### src/rtl/spi_slave_byte.sv
// SPI responder byte engine (mode 3, MSB first).
//
// Oversamples spi_clk, cs and mosi in the clk domain. Received bits are
// assembled into rx_data. A preloaded response byte is shifted out on miso.
//
// Ports:
//   clk, rst          system clock, asynchronous active-high reset
//   spi_clk, cs, mosi SPI bus inputs from the master (cs active-low)
//   miso, miso_oe     SPI data out and its pad output enable
//   tx_data/tx_valid  response byte into the holding register
//   tx_ready          holding register empty
//   rx_data/rx_valid  last received byte, one-cycle valid pulse
//   busy              frame active
//   underrun          pulse: a byte was started with an empty holding register
//   abort             pulse: cs rose in the middle of a byte
module spi_slave_byte #(
    parameter int unsigned DATA_W      = 8,
    parameter int unsigned SYNC_STAGES = 2,
    parameter logic        IDLE_MISO   = 1'b1
) (
    input  logic              clk,
    input  logic              rst,
    input  logic              spi_clk,
    input  logic              cs,
    input  logic              mosi,
    output logic              miso,
    output logic              miso_oe,
    input  logic [DATA_W-1:0] tx_data,
    input  logic              tx_valid,
    output logic              tx_ready,
    output logic [DATA_W-1:0] rx_data,
    output logic              rx_valid,
    output logic              busy,
    output logic              underrun,
    output logic              abort
);

    localparam int unsigned       CNT_W     = $clog2(DATA_W) + 1;
    localparam logic [0:0]        ST_IDLE   = 1'b0;
    localparam logic [0:0]        ST_ACTIVE = 1'b1;
    localparam logic [DATA_W-1:0] IDLE_WORD = {DATA_W{IDLE_MISO}};

    // Synchronisers and edge-history flops
    logic [SYNC_STAGES-1:0] sclk_sync, cs_sync, mosi_sync;
    logic                   sclk_hist, cs_hist;
    logic                   sclk_s, cs_s, mosi_s;
    logic                   sclk_rise, sclk_fall, cs_rise, cs_fall;

    // cs resets low so a frame already running at reset release is skipped
    // until cs has been seen high.
    always_ff @(posedge clk or posedge rst) begin
        if (rst) begin
            sclk_sync <= '1;
            cs_sync   <= '0;
            mosi_sync <= '0;
            sclk_hist <= 1'b1;
            cs_hist   <= 1'b0;
        end else begin
            sclk_sync <= {sclk_sync[SYNC_STAGES-2:0], spi_clk};
            cs_sync   <= {cs_sync[SYNC_STAGES-2:0], cs};
            mosi_sync <= {mosi_sync[SYNC_STAGES-2:0], mosi};
            sclk_hist <= sclk_s;
            cs_hist   <= cs_s;
        end
    end

    assign sclk_s    = sclk_sync[SYNC_STAGES-1];
    assign cs_s      = cs_sync[SYNC_STAGES-1];
    assign mosi_s    = mosi_sync[SYNC_STAGES-1];
    assign sclk_rise = sclk_s & ~sclk_hist;
    assign sclk_fall = ~sclk_s & sclk_hist;
    assign cs_rise   = cs_s & ~cs_hist;
    assign cs_fall   = ~cs_s & cs_hist;

    // Byte engine state
    logic [0:0]        state_q, state_d;
    logic [CNT_W-1:0]  cnt_q, cnt_d;
    logic [DATA_W-1:0] rx_shift_q, rx_shift_d;
    logic [DATA_W-1:0] tx_shift_q, tx_shift_d;
    logic [DATA_W-1:0] hold_q, hold_d;
    logic              hold_full_q, hold_full_d;
    logic              done_q, done_d;
    logic              miso_q, miso_d;
    logic [DATA_W-1:0] rx_data_q, rx_data_d;
    logic              rx_valid_q, rx_valid_d;
    logic              underrun_q, underrun_d;
    logic              abort_q, abort_d;
    logic              reload;

    always_comb begin
        state_d     = state_q;
        cnt_d       = cnt_q;
        rx_shift_d  = rx_shift_q;
        tx_shift_d  = tx_shift_q;
        hold_d      = hold_q;
        hold_full_d = hold_full_q;
        done_d      = 1'b0;
        miso_d      = miso_q;
        rx_data_d   = rx_data_q;
        rx_valid_d  = 1'b0;
        underrun_d  = 1'b0;
        abort_d     = 1'b0;
        reload      = 1'b0;

        // A capture coinciding with a reload is not visible to that reload:
        // the reload below looks at hold_full_q.
        if (tx_valid && !hold_full_q) begin
            hold_d      = tx_data;
            hold_full_d = 1'b1;
        end

        // Byte completed on the previous cycle's rising edge
        if (done_q) begin
            rx_data_d  = rx_shift_q;
            rx_valid_d = 1'b1;
        end

        case (state_q)
            ST_IDLE: begin
                if (cs_fall) begin
                    state_d = ST_ACTIVE;
                    cnt_d   = '0;
                    reload  = 1'b1;
                end
            end
            ST_ACTIVE: begin
                // cs rising edge takes priority over any spi_clk edge
                if (cs_rise) begin
                    state_d = ST_IDLE;
                    miso_d  = IDLE_MISO;
                    if (cnt_q != '0) begin
                        abort_d = 1'b1;
                    end
                end else begin
                    if (done_q) begin
                        reload = 1'b1;
                    end
                    if (sclk_fall) begin
                        miso_d     = tx_shift_q[DATA_W-1];
                        tx_shift_d = {tx_shift_q[DATA_W-2:0], IDLE_MISO};
                    end
                    if (sclk_rise) begin
                        rx_shift_d = {rx_shift_q[DATA_W-2:0], mosi_s};
                        if (cnt_q == CNT_W'(DATA_W - 1)) begin
                            cnt_d  = '0;
                            done_d = 1'b1;
                        end else begin
                            cnt_d = cnt_q + CNT_W'(1);
                        end
                    end
                end
            end
            default: state_d = ST_IDLE;
        endcase

        if (reload) begin
            if (hold_full_q) begin
                tx_shift_d  = hold_q;
                hold_full_d = 1'b0;
            end else begin
                tx_shift_d = IDLE_WORD;
                underrun_d = 1'b1;
            end
        end
    end

    always_ff @(posedge clk or posedge rst) begin
        if (rst) begin
            state_q     <= ST_IDLE;
            cnt_q       <= '0;
            rx_shift_q  <= IDLE_WORD;
            tx_shift_q  <= IDLE_WORD;
            hold_q      <= IDLE_WORD;
            hold_full_q <= 1'b0;
            done_q      <= 1'b0;
            miso_q      <= IDLE_MISO;
            rx_data_q   <= '0;
            rx_valid_q  <= 1'b0;
            underrun_q  <= 1'b0;
            abort_q     <= 1'b0;
        end else begin
            state_q     <= state_d;
            cnt_q       <= cnt_d;
            rx_shift_q  <= rx_shift_d;
            tx_shift_q  <= tx_shift_d;
            hold_q      <= hold_d;
            hold_full_q <= hold_full_d;
            done_q      <= done_d;
            miso_q      <= miso_d;
            rx_data_q   <= rx_data_d;
            rx_valid_q  <= rx_valid_d;
            underrun_q  <= underrun_d;
            abort_q     <= abort_d;
        end
    end

    assign miso     = miso_q;
    assign miso_oe  = (state_q == ST_ACTIVE);
    assign busy     = (state_q == ST_ACTIVE);
    assign tx_ready = ~hold_full_q;
    assign rx_data  = rx_data_q;
    assign rx_valid = rx_valid_q;
    assign underrun = underrun_q;
    assign abort    = abort_q;

endmodule

### config.mk
export PLATFORM = asap7
export DESIGN_NAME = spi_slave_byte
export DESIGN_NICKNAME = d
export VERILOG_FILES = /design/src/rtl/spi_slave_byte.sv
export SDC_FILE = /design/constraint.sdc
export NUM_CORES = 1
export LEC_CHECK = 0
export BUFFER_PORTS_ARGS = -buffer_cell BUFx2_ASAP7_75t_R
export CAP_MARGIN = 10
export CORE_ASPECT_RATIO = 0.7
export CORE_MARGIN = 2
export CORE_UTILIZATION = 50
export CORNER = TC
export DETAILED_ROUTE_END_ITERATION = 10
export GPL_TIMING_DRIVEN = 0
export PLACE_DENSITY = 0.71
export SLEW_MARGIN = 20
export SYNTH_ARGS = -nofsm -noshare
export SYNTH_HDL_FRONTEND = slang
export SYNTH_SLANG_ARGS = --single-unit
### constraint.sdc
# times in ps, capacitances in fF
create_clock -name clk -period 500 [get_ports clk]
set_input_delay 125 -clock clk [delete_from_list [all_inputs] [get_ports clk]]
set_output_delay 125 -clock clk [all_outputs]
set_load 0.5 [all_outputs]
Yosys cells after proc, flatten, opt, wreduce, memory -nomap -nowiden
Cells that the tools add are included.
{ "totals": {"regBits": 51, "in_bits": 14, "out_inout_bits": 15} }
{ "op_classes": {"add_sub_neg": 1, "n_eq_ne": 5, "muxes": 30, "bitwise": 11, "reduce_logical": 10} }
{ "op_table": {"columns": ["operator", "n"], "rows": [
  ["$mux W8", 5],
  ["$mux W1", 18],
  ["$mux W4", 4],
  ["$reduce_and A3 Y1", 3],
  ["$pmux W4 S2", 1],
  ["$not A1 Y1", 7],
  ["$ne A2 B2 Y1 const B", 3],
  ["$reduce_bool A2 Y1", 3],
  ["$add A4 B1 Y4 const B", 1],
  ["$and A1 B1 Y1", 4],
  ["$eq A4 B3 Y1 const B", 1],
  ["$pmux W1 S2", 2],
  ["$reduce_bool A4 Y1", 1],
  ["$ne A2 B1 Y1 const B", 1],
  ["$reduce_and A2 Y1", 1],
  ["$logic_and A1 B1 Y1", 1],
  ["$logic_not A1 Y1", 1]
]} }

Logic depth before layout (Yosys ltp)
{ "depth": {"word_depth": 6, "mapped_depth": 6} }

Worst setup path after synthesis
OpenSTA, ideal clock, no wires.
{ "synth_timing": {"path_kind": "input port to flip-flop", "startpoint": "input port tx_valid", "endpoint": "register hold_q[0]", "setup_time_ps": 18.9, "arrival_ps": 231.7, "setup_slack_ps": 249.5, "cell_stages": 3, "n_path_buf": 1, "path_cell_list": "NAND2x1 BUFx2 OA21x2"} }
{ "synth_via": {"elab_chain_len": 1} }
{ "synth_rtl": {"columns": ["element", "line_no", "text"], "rows": [
  ["from (decl)", "29", "input logic tx_valid,"],
  ["$logic_and A1 B1 Y1", "107", "if (tx_valid && !hold_full_q) begin"],
  ["to (signal assigned)", "186", "hold_q <= hold_d;"],
  ["to (decl)", "80", "logic [DATA_W-1:0] hold_q, hold_d;"]
]} }
No other way between the ends.
A chain may end at the register's enable or synchronous reset.

Final worst setup path
{ "layout_timing": {"startpoint": "register state_q (netlist: busy)", "endpoint": "output port miso_oe"} }
{ "layout_rtl": {"columns": ["element", "line_no", "text"], "rows": [
  ["from (decl)", "76", "logic [0:0] state_q, state_d;"],
  ["from (signal assigned)", "182", "state_q <= state_d;"],
  ["to (decl)", "27", "output logic miso_oe,"]
]} }
No word-level cell between the ends.

==> impl_metrics.py <==
metrics = {
    "synthesis": {
        "avgSynthCellArea_um2": 0.161,
        "yosys_warnings": 1,
        "ys_seq_area_frac": 0.555,
        "synthCells": 217,
        "ys_seq_elements": 51,
        "synth_ff_type": "DFFASRHQNx1",
        "synth.distinct_cells": 27,
        "async_reset_ff_frac": 1.00,
        "netlist_area_um2": 34.8,
    },
    "global_routing": {
        "grt_util_all_layers": 0.0469,
        "grt_max_degree": 20,
        "grt_pass1_vias": 1896,
        "grt.overflow.total": 0,
        "grt_pass1_wl_um": 953,
    },
    "clocking": {
        "cts_resized": 0,
        "cts_htree_levels": 2,
        "post-cts-setup-buffer-count": 0,
        "tritoncts": "built",
        "clock-sinks": 51,
        "root_buffer": "BUFx2",
        "postCtsHoldBufs": 0,
        "clk_pin_slew_ps": 41,
        "cts_buffer_depth": 2,
        "insertion_delay_ps": 56,
        "cts_buffers": 5,
    },
    "pwr": {
        "p_leak_uw": 0.0265,
        "ir_worst_vdd_mv": 2.37,
        "cellPowerDensity_nw_per_um2": 8790,
    },
    "sta": {
        "maxSlewViolCount": 0,
        "hold_violations": 0,
        "worst_slack_ps": 178,
        "worst_pin_slew_ps": 94.0,
        "fmax_ghz": 3.10,
        "setup_viol": 0,
        "skew_ps": 4.72,
        "tns_ps": 0,
        "min_period_ps": 322,
        "relSlewSlack": 0.706,
        "rsz0062_at_grt": "false",
        "post-route-period-util": 0.645,
    },
    "setup_path": {
        "r2r_end": "tx_shift_q[1]",
        "worstPathCellList": "BUFx6f > INVx8 > BUFx2 > BUFx2",
        "reg2reg_from": "cs_sync[1]",
        "ff2ff_path_depth": 4,
        "required_ps": 375,
        "path_buf_inv": 4,
        "max_stage_delay_ps": 67,
        "cp_max_fo": 9,
        "startpoint_type": "flop",
        "critPathMostFrequentCell": "BUFx2",
        "setup.worst_path.class": "flop to output port",
        "critPathCaptureType": "output port",
        "r2r_setup_slack_ps": 246,
        "cp_top_family": "buffers and inverters",
        "cp_slowest_cell": "DFFASRHQNx1",
        "cp.arrival_ps": 197,
    },
    "worst_hold_path": {
        "holdCritStartpoint": "mosi_sync[0]",
        "whs_endpoint": "mosi_sync[1]",
        "worstHoldPathType": "flop to flop",
        "hold_depth": 1,
    },
    "floorplan": {
        "start_util": 0.522,
        "die-area_um2": 154,
        "die_w_um": 14.0,
        "rows": 25,
        "fp.dieH_um": 11.0,
        "core_area_um2": 66.7,
        "ios": 29,
    },
    "placed_design": {
        "dp_hpwl_um": 432,
        "port-buffer-count": 28,
        "place.gp.congestion": 0.552,
        "dpl_cell_area_um2": 41.1,
        "pre_cts_slack_ps": 220,
    },
    "final_layout": {
        "drive_above_1_share": 0.307,
        "num-fill-cells": 391,
        "area_growth_pct": 19.1,
        "final_cell_mix": "51 x DFFASRHQNx1, 51 x TIEHIx1, 39 x BUFx2",
        "postLayoutCellArea_um2": 41.5,
        "nets": 318,
        "antenna_cells": 0,
    },
    "route": {
        "firstDrtPassIters": 4,
        "m3_length_um": 246,
        "drt-total-wl_um": 559,
        "drc": 0,
        "drt_iter0_drc": 80,
        "wirelength_m2_um": 247,
        "vias": 2180,
        "m4_length_um": 53,
        "final_antenna_net_count": 0,
        "viasPerCell": 6.18,
        "wl_per_cell_um": 1.58,
    },
    "run_status": {
        "status": "complete, no violations",
    },
    "job": {
        "maxCapViolCount": 0,
    },
}
[how the worst max path moves through the flow]
stage               startpoint            end  depth (start not counted)
finish                    busy        miso_oe                          4
global route              busy        miso_oe                          4
CTS                       busy        miso_oe                          4
detailed placement    tx_valid      hold_q[4]                          4
global placement           rst  tx_shift_q[2]                          2
floorplan                  rst      hold_q[0]                          1
[routing by layer]
layer	vias up	track usage	share of wire
M1	841	-	-
M2	1211	0.120	0.44
M3	107	0.0777	0.44
M4	21	0.0225	0.095
M5	0	0.0105	0.020
M6	0	0	0
M7	-	0	0
[stage by stage]
step	std cells	hold WS (ps)	power, µW	utilization
global placement	345	46.7	321	0.608
CTS	353	45.4	368	0.622
detailed placement	347	47.8	324	0.616
floorplan	267	46.6	296	-
global route	353	46.6	381	0.622
finish	353	44.8	365	0.622
[synthesized netlist by cell type, types with 3 or more instances]
cell	number	area, µm²
DFFASRHQNx1	51	19.3
INVx1	33	1.44
NAND2x1	27	2.36
OA21x2	20	2.04
AO21x1	11	0.962
AND3x1	10	0.875
AOI21x1	10	1.17
OA211x2	9	1.05
AO31x2	8	1.87
OR3x1	8	0.700
BUFx2	5	0.365
AND2x2	4	0.350
NOR2x1	3	0.262
[kinds of logic (layout without fill, tap and decap cells)]
group / count (synthesis) / after routing / synth area share
other: 1 / 51 / 0.00126
flip-flops: 51 / 51 / 0.555
AO/OA/AOI/OAI: 63 / 63 / 0.224
buffers and inverters: 43 / 79 / 0.0678
AND/OR/NAND/NOR: 59 / 59 / 0.152
[cell type report]
| cell class | instances | area [µm²] | share of cell area |
|---|---|---|---|
| Sequential cell | 51 | 19.3 | 0.466 |
| Multi-Input combinational cell | 122 | 13.1 | 0.316 |
| Timing Repair Buffer | 30 | 2.57 | 0.0618 |
| Tie cell | 51 | 2.23 | 0.0537 |
| Inverter | 36 | 1.72 | 0.0414 |
| Tap cell | 50 | 1.46 | 0.0351 |
| Buffer | 7 | 0.656 | 0.0158 |
| Clock buffer | 6 | 0.437 | 0.0105 |
[worst reg2reg max path: cells and delay by family (launching register included)]
kind	cells	stage delay, ps
buffers and inverters	1	20
DFF	1	83
AOI/OAI and AO/OA	3	136
[registers in the layout (all words and copies together), names as in the netlist]
name,flops
hold_q,8
rx_data,8
rx_shift_q,8
tx_shift_q,8
cnt_q,4
cs_sync,2
mosi_sync,2
sclk_sync,2
abort,1
busy,1
cs_hist,1
done_q,1
hold_full_q,1
miso,1
rx_valid,1
sclk_hist,1
underrun,1
[where the power goes]
group	internal, µW	total [µW]	switching (µW)	leakage [µW]
Combinational	71.2	130	58.5	0.0172
Clock	12.3	46.4	34.1	0.000409
Sequential	160	189	28.4	0.00889
Note: power is estimated with default switching activity, not from simulation.
